--- src/rtl/xbar_frame_serializer_pkg.sv ---
// Shared types and sizing helpers for the xbar frame serializer.
//   ser_state_e        : transmit FSM states
//   SER_START_BITS_MAX : largest supported start-marker length
//   SER_GAP_MAX        : largest supported idle gap length
//   ser_cnt_w()        : width of the single per-state down-counter
package xbar_pkg;

  typedef enum logic [1:0] {
    IDLE  = 2'd0,
    START = 2'd1,
    DATA  = 2'd2,
    GAP   = 2'd3
  } ser_state_e;

  localparam int SER_START_BITS_MAX = 4;
  localparam int SER_GAP_MAX        = 15;

  // The counter must hold the largest reload of any state. That is
  // START_BITS-1, WIDTH-1 or GAP_CYCLES-1. Sizing it from max(4, WIDTH, 15)
  // keeps one width regardless of which parameters are in use.
  function automatic int ser_cnt_w(input int width);
    int m;
    m = SER_GAP_MAX;
    if (SER_START_BITS_MAX > m) m = SER_START_BITS_MAX;
    if (width > m) m = width;
    return $clog2(m + 1);
  endfunction

endpackage

--- src/rtl/xbar_frame_serializer_if.sv ---
// Producer-side handshake plus serial line of one serializer port.
//   in_valid / in_ready / parallel_in : word transfer into the holding register
//   serial_out                        : registered serial line, 0 when idle
//   frame_start                       : pulse on the first serial cycle of a frame
//   busy                              : FSM not idle
interface xbar_frame_serializer_if #(
  parameter int WIDTH = 10
);
  logic             in_valid;
  logic             in_ready;
  logic [WIDTH-1:0] parallel_in;
  logic             serial_out;
  logic             frame_start;
  logic             busy;

  modport master (
    output in_valid, parallel_in,
    input  in_ready, serial_out, frame_start, busy
  );

  modport slave (
    input  in_valid, parallel_in,
    output in_ready, serial_out, frame_start, busy
  );
endinterface

--- src/rtl/xbar_frame_serializer_shift.sv ---
// Load/shift register for one frame's data bits.
//   clk, rst   : clock, synchronous active-high reset
//   load_i     : capture word_i (takes priority over shift_i)
//   shift_i    : advance to the next data bit
//   word_i     : word to capture
//   bit_nxt_o  : data bit that will be presented after this edge
module xbar_ser_shift #(
  parameter int WIDTH     = 10,
  parameter int LSB_FIRST = 0
) (
  input  logic             clk,
  input  logic             rst,
  input  logic             load_i,
  input  logic             shift_i,
  input  logic [WIDTH-1:0] word_i,
  output logic             bit_nxt_o
);

  logic [WIDTH-1:0] sh_q;
  logic [WIDTH-1:0] sh_d;

  always_comb begin
    sh_d = sh_q;
    if (load_i) begin
      sh_d = word_i;
    end else if (shift_i) begin
      sh_d = (LSB_FIRST != 0) ? {1'b0, sh_q[WIDTH-1:1]} : {sh_q[WIDTH-2:0], 1'b0};
    end
  end

  always_ff @(posedge clk) begin
    if (rst) sh_q <= '0;
    else     sh_q <= sh_d;
  end

  // The bit is taken from the next value so the top can register serial_out
  // in the same cycle as the state it belongs to.
  assign bit_nxt_o = (LSB_FIRST != 0) ? sh_d[0] : sh_d[WIDTH-1];

endmodule

--- src/rtl/xbar_frame_serializer.sv ---
// Parallel-to-serial transmitter for one crossbar output port.
// A one-entry holding register takes words over valid/ready. Each word is sent
// as START_BITS ones, WIDTH data bits, then GAP_CYCLES zeros. A held word
// follows the previous frame with no idle cycle.
//   clk, rst : clock, synchronous active-high reset
//   bus      : slave side of xbar_frame_serializer_if (handshake + serial line)
//
// state | meaning
// IDLE  | no frame in flight, line low
// START | driving start-marker ones
// DATA  | driving data bits from the shifter
// GAP   | driving idle zeros after the data
module xbar_frame_serializer
  import xbar_pkg::*;
#(
  parameter int PACKET_WIDTH = 8,
  parameter int WIDTH        = PACKET_WIDTH + 2,
  parameter int LSB_FIRST    = 0,
  parameter int START_BITS   = 1,
  parameter int GAP_CYCLES   = 0
) (
  input logic               clk,
  input logic               rst,
  xbar_frame_serializer_if.slave bus
);

  localparam int CNT_W = ser_cnt_w(WIDTH);

  localparam logic [CNT_W-1:0] START_LD = (START_BITS > 0) ? CNT_W'(START_BITS - 1) : '0;
  localparam logic [CNT_W-1:0] DATA_LD  = CNT_W'(WIDTH - 1);
  localparam logic [CNT_W-1:0] GAP_LD   = (GAP_CYCLES > 0) ? CNT_W'(GAP_CYCLES - 1) : '0;

  // A frame begins in START unless there is no marker.
  localparam ser_state_e       FIRST_ST = (START_BITS > 0) ? START : DATA;
  localparam logic [CNT_W-1:0] FIRST_LD = (START_BITS > 0) ? START_LD : DATA_LD;

  ser_state_e       state_q, state_d;
  logic [CNT_W-1:0] cnt_q, cnt_d;
  logic             hold_v_q;
  logic [WIDTH-1:0] hold_q;
  logic             serial_q, serial_d;
  logic             fs_q, fs_d;
  logic             load, shift;
  logic             bit_nxt;
  logic             accept;

  assign bus.in_ready    = !hold_v_q && !rst;
  assign accept          = bus.in_valid && bus.in_ready;
  assign bus.serial_out  = serial_q;
  assign bus.frame_start = fs_q;
  assign bus.busy        = (state_q != IDLE);

  always_ff @(posedge clk) begin
    if (rst) begin
      state_q <= IDLE;
      cnt_q   <= '0;
    end else begin
      state_q <= state_d;
      cnt_q   <= cnt_d;
    end
  end

  always_comb begin
    state_d = state_q;
    cnt_d   = cnt_q;
    load    = 1'b0;
    shift   = 1'b0;
    unique case (state_q)
      IDLE: begin
        if (hold_v_q) begin
          state_d = FIRST_ST;
          cnt_d   = FIRST_LD;
          load    = 1'b1;
        end
      end
      START: begin
        if (cnt_q == '0) begin
          state_d = DATA;
          cnt_d   = DATA_LD;
        end else begin
          cnt_d = cnt_q - CNT_W'(1);
        end
      end
      DATA: begin
        if (cnt_q != '0) begin
          shift = 1'b1;
          cnt_d = cnt_q - CNT_W'(1);
        end else if (GAP_CYCLES > 0) begin
          state_d = GAP;
          cnt_d   = GAP_LD;
        end else if (hold_v_q) begin
          state_d = FIRST_ST;
          cnt_d   = FIRST_LD;
          load    = 1'b1;
        end else begin
          state_d = IDLE;
          cnt_d   = '0;
        end
      end
      GAP: begin
        if (cnt_q != '0) begin
          cnt_d = cnt_q - CNT_W'(1);
        end else if (hold_v_q) begin
          state_d = FIRST_ST;
          cnt_d   = FIRST_LD;
          load    = 1'b1;
        end else begin
          state_d = IDLE;
          cnt_d   = '0;
        end
      end
      default: begin
        state_d = IDLE;
        cnt_d   = '0;
      end
    endcase
  end

  // Outputs are registered, so they are decoded from the state being entered.
  always_comb begin
    serial_d = 1'b0;
    fs_d     = load;
    unique case (state_d)
      START:   serial_d = 1'b1;
      DATA:    serial_d = bit_nxt;
      default: serial_d = 1'b0;
    endcase
  end

  always_ff @(posedge clk) begin
    if (rst) begin
      hold_v_q <= 1'b0;
      hold_q   <= '0;
      serial_q <= 1'b0;
      fs_q     <= 1'b0;
    end else begin
      serial_q <= serial_d;
      fs_q     <= fs_d;
      if (accept) begin
        hold_v_q <= 1'b1;
        hold_q   <= bus.parallel_in;
      end else if (load) begin
        hold_v_q <= 1'b0;
      end
    end
  end

  xbar_ser_shift #(
    .WIDTH     (WIDTH),
    .LSB_FIRST (LSB_FIRST)
  ) u_shift (
    .clk       (clk),
    .rst       (rst),
    .load_i    (load),
    .shift_i   (shift),
    .word_i    (hold_q),
    .bit_nxt_o (bit_nxt)
  );

endmodule

--- src/flat_wrapper.sv ---
// flat-port wrapper written by rule: the top's interface ports become plain ports
module xbar_frame_serializer_flat import xbar_pkg::*;
#(
  parameter int PACKET_WIDTH = 8,
  parameter int WIDTH        = PACKET_WIDTH + 2,
  parameter int LSB_FIRST    = 0,
  parameter int START_BITS   = 1,
  parameter int GAP_CYCLES   = 0
)
  (clk, rst, bus_in_valid, bus_parallel_in, bus_in_ready, bus_serial_out, bus_frame_start, bus_busy);
  xbar_frame_serializer_if #(.WIDTH(WIDTH)) bus_i ();
  input logic clk;
  input logic rst;
  input wire logic [$bits(bus_i.in_valid)-1:0] bus_in_valid;
  input wire logic [$bits(bus_i.parallel_in)-1:0] bus_parallel_in;
  output wire logic [$bits(bus_i.in_ready)-1:0] bus_in_ready;
  output wire logic [$bits(bus_i.serial_out)-1:0] bus_serial_out;
  output wire logic [$bits(bus_i.frame_start)-1:0] bus_frame_start;
  output wire logic [$bits(bus_i.busy)-1:0] bus_busy;
  assign bus_i.in_valid = bus_in_valid;
  assign bus_i.parallel_in = bus_parallel_in;
  assign bus_in_ready = bus_i.in_ready;
  assign bus_serial_out = bus_i.serial_out;
  assign bus_frame_start = bus_i.frame_start;
  assign bus_busy = bus_i.busy;
  xbar_frame_serializer #(.PACKET_WIDTH(PACKET_WIDTH), .WIDTH(WIDTH), .LSB_FIRST(LSB_FIRST), .START_BITS(START_BITS), .GAP_CYCLES(GAP_CYCLES)) u_core (.clk(clk), .rst(rst), .bus(bus_i));
endmodule
--- config.mk ---
export PLATFORM = ihp-sg13g2
export DESIGN_NAME = xbar_frame_serializer_flat
export DESIGN_NICKNAME = d
export VERILOG_FILES = /design/src/rtl/xbar_frame_serializer_pkg.sv /design/src/rtl/xbar_frame_serializer_if.sv /design/src/rtl/xbar_frame_serializer_shift.sv /design/src/rtl/xbar_frame_serializer.sv /design/src/flat_wrapper.sv
export SDC_FILE = /design/constraint.sdc
export NUM_CORES = 1
export LEC_CHECK = 0
export BUFFER_PORTS_ARGS = -buffer_cell sg13g2_buf_2
export CAP_MARGIN = 20
export CORE_MARGIN = 22
export CORE_UTILIZATION = 50
export DETAILED_ROUTE_END_ITERATION = 10
export GPL_ROUTABILITY_DRIVEN = 1
export HOLD_SLACK_MARGIN = 0.15
export PLACE_DENSITY_LB_ADDON = 0.2
export SLEW_MARGIN = 15
export SYNTH_ARGS = -nofsm -noshare
export SYNTH_HDL_FRONTEND = slang
export SYNTH_HIERARCHICAL = 1
export SYNTH_SLANG_ARGS = --single-unit
export TNS_END_PERCENT = 100
--- constraint.sdc ---
create_clock -name clk -period 2.3 [get_ports clk]
set_clock_uncertainty 0.05 [all_clocks]
set_input_delay 0.345 -clock clk [delete_from_list [all_inputs] [get_ports clk]]
set_output_delay 0.345 -clock clk [all_outputs]
set_load 0.01 [all_outputs]
-- After elaboration in Yosys (flattened, before gate mapping)
Index checks and enable logic that the tools add are counted.
- bits in registers: 29
- input bits: 13
- output and inout port bits: 4
- logic and storage cells: 45
- $add $sub $neg: 1
- eq/ne operators: 6
- multiplexer cells: 19
- reductions and logical operators: 11
- operators with widths (operator ; number):
    2-to-1 mux 10 bit ; 2
    2-to-1 mux 4 bit ; 3
    case mux 4 bit (3 select lines) ; 1
    2-to-1 mux 1 bit ; 7
    == test 2 bit, second input constant ; 3
    2-to-1 mux 2 bit ; 3
    case mux 2 bit (3 select lines) ; 1
    nonzero test 2 bit ; 3
    == test 2 x 1 -> 1 bit, second input constant ; 2
    logical NOT 4 bit ; 1
    case mux 1 bit (2 select lines) ; 2
    nonzero test 4 bit ; 1
    subtractor 4 x 1 -> 4 bit, second input constant ; 1
    logical AND 1 bit ; 2
    logical NOT 1 bit ; 2
    logical NOT 2 bit ; 1
    inequality test 2 x 1 -> 1 bit, second input constant ; 1
    OR reduction 2 bit ; 1

-- Logic depth before layout (Yosys ltp)
Gate-level depths: netlist of run 1.
- depth after elaboration: 6
- mapped depth: 10
- gate-level depth less buffers: 9

-- Cells and area by module
The synthesis of run 1 kept the hierarchy.
- modules (own cells, without submodules) (module ; times used ; cells an instance ; area an instance (µm²) ; seq. area each (µm²)):
    xbar_frame_serializer ; 1 ; 85 ; 1623.8 ; 930.8
    xbar_ser_shift ; 1 ; 54 ; 1007.0 ; 489.9

-- Worst setup path before layout of run 1
No wires, ideal clock.
- path kind: register -> register
- start point: reg u_core.cnt_q[0]
- end point: reg u_core.serial_q (netlist: u_core/bus.serial_out)
- data arrival time: 1.287 ns
- data required time: 2.123 ns
- slack: 0.836 ns
- stages on the path, launching flop included: 10
- buffers on the path: 1
- period minus slack after synthesis: 1.464 ns
- cells stage by stage: dfrbpq_1 -> or4_1 -> o21ai_1 -> nand2_2 -> inv_1 -> buf_4 -> mux2_1 -> nand2b_1 -> a22oi_1 -> a21oi_2
- elaborated cells on any way between the ends: 14
- those cells by class: eq/ne (2); mux (10); reduce/logical (2)
- RTL lines (element ; line ; source):
    from (decl) ; xbar_frame_serializer.sv:38 ; logic [CNT_W-1:0] cnt_q, cnt_d;
    from (signal assigned) ; xbar_frame_serializer.sv:59 ; cnt_q <= cnt_d;
    nonzero test 4 bit ; xbar_frame_serializer.sv:85, xbar_frame_serializer.sv:101 ;
    2-to-1 mux 1 bit ; xbar_frame_serializer.sv:85 ; if (cnt_q != '0) begin
    case mux 1 bit (2 select lines) ; xbar_frame_serializer.sv:68 ; unique case (state_q)
    net u_core.fs_d ; xbar_frame_serializer.sv:42 ; logic fs_q, fs_d;
    2-to-1 mux 10 bit ; xbar_frame_serializer_shift.sv:24 ; if (load_i) begin
    net u_core.bit_nxt ; xbar_frame_serializer.sv:44 ; logic bit_nxt;
    case mux 1 bit (2 select lines) ; xbar_frame_serializer.sv:123 ; unique case (state_d)
    to (signal assigned) ; xbar_frame_serializer.sv:137 ; serial_q <= serial_d;
    to (decl) ; xbar_frame_serializer.sv:41 ; logic serial_q, serial_d;
The timed path passes the listed nets, and every way through them passes these cells. The select of a mux whose other input is x is not followed.
A chain may end at the register's enable or synchronous reset.

-- Worst setup path after layout of run 1
- start point: reg u_core.cnt_q[0]
- end point: reg u_core.u_shift.sh_q[4]
- word-level cells in the longest chain between the ends: 4
- elaborated cells on any way between the ends: 7
- those cells by class: mux (5); reduce/logical (2)
- ends and longest elaborated chain (element ; line ; source):
    nonzero test 4 bit * ; xbar_frame_serializer.sv:85, xbar_frame_serializer.sv:101 ;
    2-to-1 mux 1 bit * ; xbar_frame_serializer.sv:85 ;
    case mux 1 bit (2 select lines) * ; xbar_frame_serializer.sv:68 ;
    net u_core.fs_d ; xbar_frame_serializer.sv:42 ;
    2-to-1 mux 10 bit or nonzero test 2 bit (tied branches) ; n/a ;
    to (signal assigned) ; xbar_frame_serializer_shift.sv:32 ; if (rst) sh_q <= '0;
    to (signal assigned) ; xbar_frame_serializer_shift.sv:33 ; else sh_q <= sh_d;
    to (decl) ; xbar_frame_serializer_shift.sv:19 ; logic [WIDTH-1:0] sh_q;
Mark *: on every way through the listed nets, which the timed path passes. The rest lies on a longest branch.

==> results by group, run 1 <==
Routing
  – ANT nets after route: 0
  – Initial DRC count: 39
  – WL/cell: 18.9 um
  – Metal3 WL: 1820 um
  – Via count: 1,001
  – Metal2 WL: 1840 um
  – DR WL Metal4: 24 um
  – Vias per std cell: 5.13
  – TritonRoute pass-1 iters: 4
  – Drt drc: 0
  – Total Routed Length: 3690 um

Worst setup path
  – Setup slack, reg-to-reg: 0.63 ns
  – CP Launch Point: u_core/cnt_q[0]
  – R2R cell count: 9
  – Crit path required time: 2.34 ns
  – Worst-path fanout max: 8
  – Reg2Reg Launch Point: u_core/cnt_q[0]
  – FF-to-FF End: u_core/u_shift/sh_q[4]
  – CP endpoint kind: register
  – Worst endpoint data arrival time: 1.71 ns
  – Worst path max stage delay: 0.28 ns
  – CP Class: reg -> reg
  – Worst Setup Start Kind: register
  – Sequence of cells on the critical path: or4_1 -> o21ai_1 -> nand2_2 -> inv_1 -> buf_1 -> buf_1 -> nand2b_1 -> o21ai_1 -> nor2_1
  – Slowest library cell on the worst path: or4_1

Clock network
  – Post_cts resized: 0
  – Postcts setup bufs: 0
  – Max clock buf depth: 2
  – TritonCTS Buffers: 9
  – Hold buffers post-CTS: 0
  – TritonCTS clock tree: done
  – Skew-Pair Late Insertion Delay: 0.21 ns
  – CTS Root Cell: buf_4
  – H-tree depth: 3
  – Clock slew at reported path FFs: 0.03 ns
  – Clock sinks: 29

Place
  – IO buf count: 16
  – DP HPWL: 2830 um
  – Gpl congestion: 0.532

Synth
  – Complex-gate fraction of the synthesized area: 0.0772
  – Seq cells post-synth: 29
  – Mux cell area share after synthesis: 0.145
  – Top cells by area, synth: dfrbpq_1 (54%), mux2_1 (14%), nor2b_1 (4.8%), o21ai_1 (4.5%), nor2_1 (3.9%)
  – Cells after synthesis: 139
  – Ys Warns: 5
  – Post-synthesis sequential area ratio: 0.540
  – Synthesized area per cell: 18.9 um^2
  – Netlist Area Pre-Place: 2630 um^2
  – Xor/xnor share of the synthesized area: 0
  – Simple-Gate Fraction of Synth Area: 0.186
  – Largest area contributor in the netlist: dfrbpq_1
  – Post-synth top area share: 0.540
  – Largest family of logic cells by synthesized area: simple AND/OR/NAND/NOR gates
  – Synth unique cells: 25

Floorplanning
  – Core ar.: 5170 um^2
  – DIE HEIGHT: 117 um
  – Top Ports: 17
  – Die Wd: 117 um
  – Row cnt: 19
  – Die area: 13,600 um^2
  – Initial Util: 0.509
  – TAP cells: 0

Global route
  – Initial antenna violation count: 0
  – Vias in the first global route: 1,110
  – Pin count of the biggest net entering global routing: 9
  – All-Layer GR Usage: 0.0417
  – Grt ovf: 0
  – First-pass GRT wire length: 6190 um

Power and ir drop
  – Peak VDD IR: 1.55 mV
  – Static leakage: 145 nW
  – Cell Pwr Density: 364 nW/um^2

Timing
  – Final worst-path cycle share: 0.726
  – Max Transition Viols Final: 0
  – Hold_ws: 0.254 ns
  – Post-route setup TNS: 0 ns
  – Final setup viols: 0
  – Final hold vios: 0
  – Min cycle time layout: 1.67 ns
  – Fmax achieved: 599 MHz
  – Slew Limit Headroom: 0.864
  – Unrepaired setup endpoints after global routing: no
  – Worst-Margin Slew: 0.340 ns
  – Max-fanout violation count: 0

Final layout
  – # nets final: 207
  – Synth-to-Final Area Change: 16.8%
  – N_diodes: 0
  – Commonest non-fill, non-tap cells in the layout: dfrbpq_1 (29), tiehi (29), mux2_1 (21)
  – Filler Cell Count: 273
  – Fraction of layout cells with a size suffix above 1: 0.144
  – Core Util, Final: 0.594

Worst hold path
  – HP Class: in -> reg
  – Worst hold stages: 2
  – Hold path start: rst
  – Min-Delay Endpoint: u_core/cnt_q[0]

Outcome
  – Status: completed

Run
  – Max cap viols: 0
## cells by family after synthesis
family	count (synthesis)
muxes	21
AOI/OAI and AO/OA	21
DFF	29
and+or+nand+nor	56
buffers and inverters	10
other	2
## registers in the layout, indices dropped and copies added, names as in the netlist
signal	count
u_core/bus.frame_start	1
u_core/bus.serial_out	1
u_core/cnt_q	4
u_core/hold_q	10
u_core/hold_v_q	1
u_core/state_q	2
u_core/u_shift/sh_q	10
## area by class of cell
class / count / area, um^2 / area share
Clock buffer: 9 / 131 / 0.0425
Clock inverter: 3 / 16.3 / 0.00532
Tie cell: 29 / 210 / 0.0685
Multi-Input combinational cell: 98 / 1070 / 0.350
Timing Repair Buffer: 24 / 203 / 0.0662
Inverter: 3 / 16.3 / 0.00532
Sequential cell: 29 / 1420 / 0.462
## cell usage after synthesis (all sizes together)
| cell | number |
|---|---|
| a21o | 1 |
| a21oi | 5 |
| a22oi | 2 |
| and2 | 1 |
| buf | 7 |
| dfrbpq | 29 |
| inv | 3 |
| mux2 | 21 |
| nand2 | 6 |
| nand2b | 11 |
| nand3 | 1 |
| nand3b | 1 |
| nor2 | 15 |
| nor2b | 14 |
| nor3 | 4 |
| nor4 | 2 |
| o21ai | 13 |
| or4 | 1 |
| tiehi | 2 |
## critical path: cells and delay by family, from the launching register on
kind	cells	cell delay, ns
flops	1	0.22
compound gates	2	0.27
buf+inv	3	0.48
simple gates	4	0.55
## where the power goes
group,total [mW],internal [mW],switching [mW]
clock network,0.263,0.146,0.117
registers,0.743,0.729,0.0145
logic,0.111,0.0580,0.0532
total,1.12,0.933,0.184
## worst max-delay path by stage
| stage | end | slack (ns) |
|---|---|---|
| finish | u_core/u_shift/sh_q[4] | 0.63 |
| global route | u_core/u_shift/sh_q[4] | 0.46 |
| CTS | u_core/u_shift/sh_q[4] | 0.63 |
| detailed placement | u_core/u_shift/sh_q[4] | 0.65 |
| global placement | u_core/u_shift/sh_q[4] | 0.77 |
| floorplan | u_core/bus.serial_out | 0.84 |
## metrics by stage
step           power, mW  std cells  cell area, um^2  setup slack, ns
6_report            1.12        195             3070            0.630
5_1_grt             1.16        195             3070            0.457
4_1_cts             1.13        195             3070            0.628
3_5_place_dp       0.860        183             2920            0.650
3_3_place_gp       0.857        183             2920            0.766
2_1_floorplan      0.835        166             2830            0.836
## layer usage
metal   vias to the layer above  share of wire  GRT usage
Metal5                        -              0          0
Metal3                       10           0.49     0.0729
Metal1                      573              -          -
Metal2                      418           0.50     0.0965
Metal4                        0         0.0065          0
Note: power is estimated with default switching activity, not from simulation.
==> inputs of run 2 (changes only) <==
==> constraint.sdc (replaced) <==
create_clock -name clk -period 1.74 [get_ports clk]
set_clock_uncertainty 0.05 [all_clocks]
set_input_delay 0.261 -clock clk [delete_from_list [all_inputs] [get_ports clk]]
set_output_delay 0.261 -clock clk [all_outputs]
set_load 0.01 [all_outputs]
==> run 2 against run 1 <==
Against the previous run:
- final area increased by 0.30%
- total power grew 32%
- routed wire length down 4.5%
- global-route usage down 0.13 points
- setup slack worse by 0.45 ns
- die area unchanged
- hold slack got worse by 0.091 ns
- clock power rose by 32%
==> results by group, run 2 (synthesis results as in run 1) <==
Floorplanning
  – Die Wd: 117 um
  – TAP cells: 0
  – Top Ports: 17
  – Die area: 13,600 um^2
  – Core ar.: 5170 um^2
  – DIE HEIGHT: 117 um
  – Row cnt: 19
  – Initial Util: 0.509

Worst setup path
  – CP Class: reg -> reg
  – Reg2Reg Launch Point: u_core/cnt_q[0]
  – Crit path required time: 1.79 ns
  – Worst endpoint data arrival time: 1.60 ns
  – FF-to-FF End: u_core/u_shift/sh_q[4]
  – Sequence of cells on the critical path: or4_1 -> o21ai_1 -> nand2_2 -> inv_1 -> buf_2 -> buf_1 -> nand2b_1 -> o21ai_1 -> nor2_1
  – Slowest library cell on the worst path: or4_1
  – Worst path max stage delay: 0.28 ns
  – Buf/Inv on CP: 3
  – WP depth: 9
  – R2R cell count: 9
  – Most frequent CP cell: o21ai_1
  – CP endpoint kind: register
  – Top delay family on crit path: simple AND/OR/NAND/NOR gates
  – Setup slack, reg-to-reg: 0.18 ns
  – Worst-path fanout max: 8
  – Worst Setup Start Kind: register

Timing
  – Worst-Margin Slew: 0.338 ns
  – Min cycle time layout: 1.56 ns
  – Final setup viols: 0
  – Fmax achieved: 642 MHz
  – Max Transition Viols Final: 0
  – Post-route setup TNS: 0 ns
  – Unrepaired setup endpoints after global routing: no
  – Final worst-path cycle share: 0.895
  – Final hold vios: 0
  – Slew Limit Headroom: 0.865
  – Max-fanout violation count: 0
  – Hold_ws: 0.163 ns

Power and ir drop
  – Comb pwr share: 0.100
  – Static leakage: 143 nW
  – Clock share of power: 0.235
  – Seq pwr share: 0.665
  – Psw: 0.241 mW
  – Cell Pwr Density: 479 nW/um^2
  – Peak VDD IR: 5.82 mV
  – Net Sw Frac: 0.164
  – Internal: 1.23 mW

Worst hold path
  – HP Class: in -> reg
  – Hold path start: rst
  – Min-Delay Endpoint: u_core/cnt_q[0]
  – Worst hold stages: 2

Global route
  – First-pass GRT wire length: 6060 um
  – Pin count of the biggest net entering global routing: 9
  – Vias in the first global route: 1,103
  – Grt ovf: 0
  – All-Layer GR Usage: 0.0404
  – Initial antenna violation count: 0

Place
  – Gpl congestion: 0.533
  – IO buf count: 16
  – DP HPWL: 2720 um

Routing
  – Metal2 WL: 1710 um
  – Initial DRC count: 45
  – WL/cell: 18.0 um
  – TritonRoute pass-1 iters: 4
  – Via count: 1,011
  – DR WL Metal4: 27 um
  – Vias per std cell: 5.16
  – Drt drc: 0
  – Top Metal Used: Metal4
  – Metal3 WL: 1790 um
  – ANT nets after route: 0
  – Total Routed Length: 3520 um

Final layout
  – Filler Cell Count: 285
  – Commonest non-fill, non-tap cells in the layout: dfrbpq_1 (29), tiehi (29), mux2_1 (21)
  – Largest regs: u_core/hold_q x10, u_core/u_shift/sh_q x10, u_core/cnt_q x4
  – Synth-to-Final Area Change: 17.1%
  – # nets final: 208
  – N_diodes: 0
  – Fraction of layout cells with a size suffix above 1: 0.148

Clock network
  – Max clock buf depth: 2
  – Clock sinks: 29
  – H-tree depth: 3
  – Clock slew at reported path FFs: 0.04 ns
  – Hold buffers post-CTS: 0
  – TritonCTS clock tree: done
  – Skew-Pair Late Insertion Delay: 0.21 ns
  – TritonCTS Buffers: 9
  – CTS Root Cell: buf_4

Outcome
  – Status: completed

Run
  – Max cap viols: 0
run 2: changes by cell type in the layout (fill, tap and decap cells not counted):
cell | before | now
buf_2 | 16 | 17
run 2: power by group through the flow:
stage,Sequential [mW],Clock (mW),Combinational [mW]
4_1_cts,0.982,0.360,0.146
6_report,0.982,0.347,0.147
5_1_grt,0.986,0.384,0.165
3_5_place_dp,0.992,0,0.145
3_3_place_gp,0.991,0,0.142
2_1_floorplan,0.986,0,0.118
run 2: metrics by stage:
step           power (mW)  worst slack (ns)  instances  utilization  cell area (um^2)
3_5_place_dp         1.14             0.162        183        0.566              2930
6_report             1.48             0.183        196        0.596              3080
3_3_place_gp         1.13             0.211        183        0.566              2930
2_1_floorplan        1.10             0.276        166            -              2830
4_1_cts              1.49             0.149        195        0.594              3070
5_1_grt              1.53            0.0457        196        0.596              3080
run 2: cell type report:
cell class	count	area, um^2	share of cell area
clock buffer	9	131	0.0424
clock inverter	3	16.3	0.00530
multi-input combinational	98	1070	0.349
timing repair buffer	25	212	0.0689
tie	29	210	0.0683
sequential	29	1420	0.461
inverter	3	16.3	0.00530
run 2: worst max-delay path by stage:
stage,start,endpoint,slack [ns]
final,u_core/cnt_q[0],u_core/u_shift/sh_q[4],0.18
after floorplan,u_core/cnt_q[0],u_core/bus.serial_out,0.28
after global routing,u_core/cnt_q[0],u_core/u_shift/sh_q[3],0.05
after global placement,u_core/cnt_q[0],u_core/u_shift/sh_q[3],0.21
after CTS,u_core/cnt_q[0],u_core/u_shift/sh_q[4],0.15
after detailed placement,u_core/cnt_q[0],u_core/u_shift/sh_q[4],0.16
run 2: worst reg2reg max path, delay by kind of cell (launching register included):
| kind | cells | stage delay, ns |
|---|---|---|
| simple gates | 4 | 0.52 |
| buf+inv | 3 | 0.43 |
| flops | 1 | 0.22 |
| compound gates | 2 | 0.21 |
run 2: timing repair:
| item | 4_1_cts | 5_1_grt |
|---|---|---|
| endpoints found under the setup margin | 0 | 2 |
| gates resized for setup | 0 | 0 |
| setup buffers | 0 | 1 |
run 2: per-layer routing:
metal | GRT usage | vias to the layer above
Metal3 | 0.0732 | 6
Metal5 | 0 | -
Metal1 | - | 577
Metal4 | 0 | 0
Metal2 | 0.0902 | 428
==> inputs of run 3 (changes only) <==
--- a/config.mk
+++ b/config.mk
@@ -12,7 +12,7 @@
 export DETAILED_ROUTE_END_ITERATION = 10
 export GPL_ROUTABILITY_DRIVEN = 1
 export HOLD_SLACK_MARGIN = 0.15
-export PLACE_DENSITY_LB_ADDON = 0.2
+export PLACE_DENSITY = 0.83
 export SLEW_MARGIN = 15
 export SYNTH_ARGS = -nofsm -noshare
 export SYNTH_HDL_FRONTEND = slang
==> run 3 against run 2 <==
Against the previous run:
- register-to-register slack worse by 0.04 ns
- clock-buffer cell count stayed put
- die area stayed put
- clock power is 3% higher
- highest routed layer unchanged
==> results by group, run 3 (synthesis results as in run 1) <==
Outcome
  – Status: completed

Worst setup path
  – CP Class: reg -> reg
  – Sequence of cells on the critical path: or4_1 -> o21ai_1 -> nand2_2 -> inv_1 -> mux2_1 -> nand2b_1 -> a22oi_1 -> a21oi_2
  – Worst Setup Start Kind: register
  – CP endpoint kind: register
  – FF-to-FF End: u_core/bus.serial_out
  – R2R cell count: 8
  – Reg2Reg Launch Point: u_core/cnt_q[0]
  – Crit path required time: 1.79 ns
  – Worst endpoint data arrival time: 1.64 ns
  – Top delay family on crit path: simple AND/OR/NAND/NOR gates
  – Buf/Inv on CP: 1
  – Worst path max stage delay: 0.28 ns
  – Worst-path fanout max: 7
  – Setup slack, reg-to-reg: 0.15 ns
  – Slowest library cell on the worst path: or4_1
  – CP Launch Point: u_core/cnt_q[0]
  – WP depth: 8
  – Crit path to: u_core/bus.serial_out

Timing
  – Min cycle time layout: 1.59 ns
  – Fmax achieved: 628 MHz
  – Slew Limit Headroom: 0.892
  – Unrepaired setup endpoints after global routing: no
  – Post-route setup TNS: 0 ns
  – Max Transition Viols Final: 0
  – Max-fanout violation count: 0
  – Final setup viols: 0
  – Final worst-path cycle share: 0.916
  – Final hold vios: 0
  – Worst-Margin Slew: 0.271 ns

Final layout
  – Commonest non-fill, non-tap cells in the layout: dfrbpq_1 (29), tiehi (29), mux2_1 (21)
  – Final std cells w/o fill: 196
  – Filler Cell Count: 288
  – Seq. cell area: 1420 um^2
  – Synth-to-Final Area Change: 17.0%
  – Multi-input logic area: 1070 um^2
  – # nets final: 208
  – Largest regs: u_core/hold_q x10, u_core/u_shift/sh_q x10, u_core/cnt_q x4
  – Core Util, Final: 0.595
  – Fraction of layout cells with a size suffix above 1: 0.143
  – Fin area: 3080 um^2
  – N_diodes: 0

Floorplanning
  – Die area: 13,600 um^2
  – DIE HEIGHT: 117 um
  – Core ar.: 5170 um^2
  – Die Wd: 117 um
  – TAP cells: 0
  – Top Ports: 17
  – Row cnt: 19
  – Initial Util: 0.509

Place
  – Placement Cell Area: 2930 um^2
  – IO buf count: 16
  – Gpl congestion: 0.506
  – Placed cells: 184
  – DP HPWL: 3090 um

Power and ir drop
  – Net Sw Frac: 0.171
  – Psw: 0.254 mW
  – Peak VDD IR: 6.07 mV
  – Clock share of power: 0.239
  – Internal: 1.23 mW
  – Seq pwr share: 0.661
  – Cell Pwr Density: 483 nW/um^2
  – Static leakage: 142 nW
  – Comb pwr share: 0.100

Clock network
  – Clock sinks: 29
  – Skew-Pair Late Insertion Delay: 0.22 ns
  – Post_cts resized: 0
  – CTS Root Cell: buf_4
  – Postcts setup bufs: 0
  – TritonCTS Buffers: 9
  – Max clock buf depth: 2
  – Hold buffers post-CTS: 0
  – H-tree depth: 3
  – Clock slew at reported path FFs: 0.04 ns
  – TritonCTS clock tree: done

Global route
  – First-pass GRT wire length: 6530 um
  – All-Layer GR Usage: 0.0450
  – Initial antenna violation count: 0
  – Vias in the first global route: 1,108
  – Pin count of the biggest net entering global routing: 9
  – Grt ovf: 0

Routing
  – Vias per std cell: 5.31
  – Initial DRC count: 60
  – TritonRoute pass-1 iters: 4
  – ANT nets after route: 0
  – WL/cell: 20.2 um
  – Total Routed Length: 3950 um
  – Via count: 1,041
  – Drt drc: 0

Run
  – Max cap viols: 0

Worst hold path
  – HP Class: in -> reg
  – Worst hold stages: 2
## run 3: changes by cell type in the layout (fill, tap and decap cells not counted)
cell	before	now
buf_1	8	9
buf_2	17	16
## run 3: layout make-up
class | instances | area share
inverters | 3 | 0.00530
tie cells | 29 | 0.0684
multi-input cells | 98 | 0.349
clock buffers | 9 | 0.0424
repair buffers | 25 | 0.0684
flip-flops and latches | 29 | 0.461
clock inverters | 3 | 0.00530
## run 3: metal layers
metal | global-route usage | routed length [um] | vias to the layer above
Metal3 | 0.0656 | 1660 | 16
Metal1 | - | - | 576
Metal2 | 0.122 | 2240 | 449
Metal4 | 0 | 41 | 0
Metal5 | 0 | 0 | -
## run 3: metrics by stage
step | power (mW) | hold WS [ns] | setup WS, ns
after detailed placement | 1.14 | 0.300 | 0.183
after global routing | 1.55 | 0.168 | 0.0188
after CTS | 1.49 | 0.181 | 0.173
final | 1.49 | 0.187 | 0.147
after global placement | 1.13 | 0.272 | 0.249
after floorplan | 1.10 | 0.251 | 0.276
## run 3: power groups by stage
stage | Combinational [mW] | Sequential, mW | Clock (mW)
2_1_floorplan | 0.118 | 0.986 | 0
3_3_place_gp | 0.140 | 0.990 | 0
3_5_place_dp | 0.147 | 0.993 | 0
4_1_cts | 0.148 | 0.983 | 0.364
5_1_grt | 0.167 | 0.986 | 0.397
6_report | 0.149 | 0.983 | 0.356
## run 3: how the worst min path moves through the flow
| stage | end | start |
|---|---|---|
| after global routing | u_core/hold_q[9] | bus_parallel_in[9] |
| after floorplan | u_core/cnt_q[2] | u_core/cnt_q[2] |
| after detailed placement | u_core/u_shift/sh_q[7] | u_core/hold_q[7] |
| after CTS | u_core/hold_q[5] | bus_parallel_in[5] |
| final | u_core/hold_q[0] | bus_parallel_in[0] |
| after global placement | u_core/cnt_q[2] | u_core/cnt_q[2] |
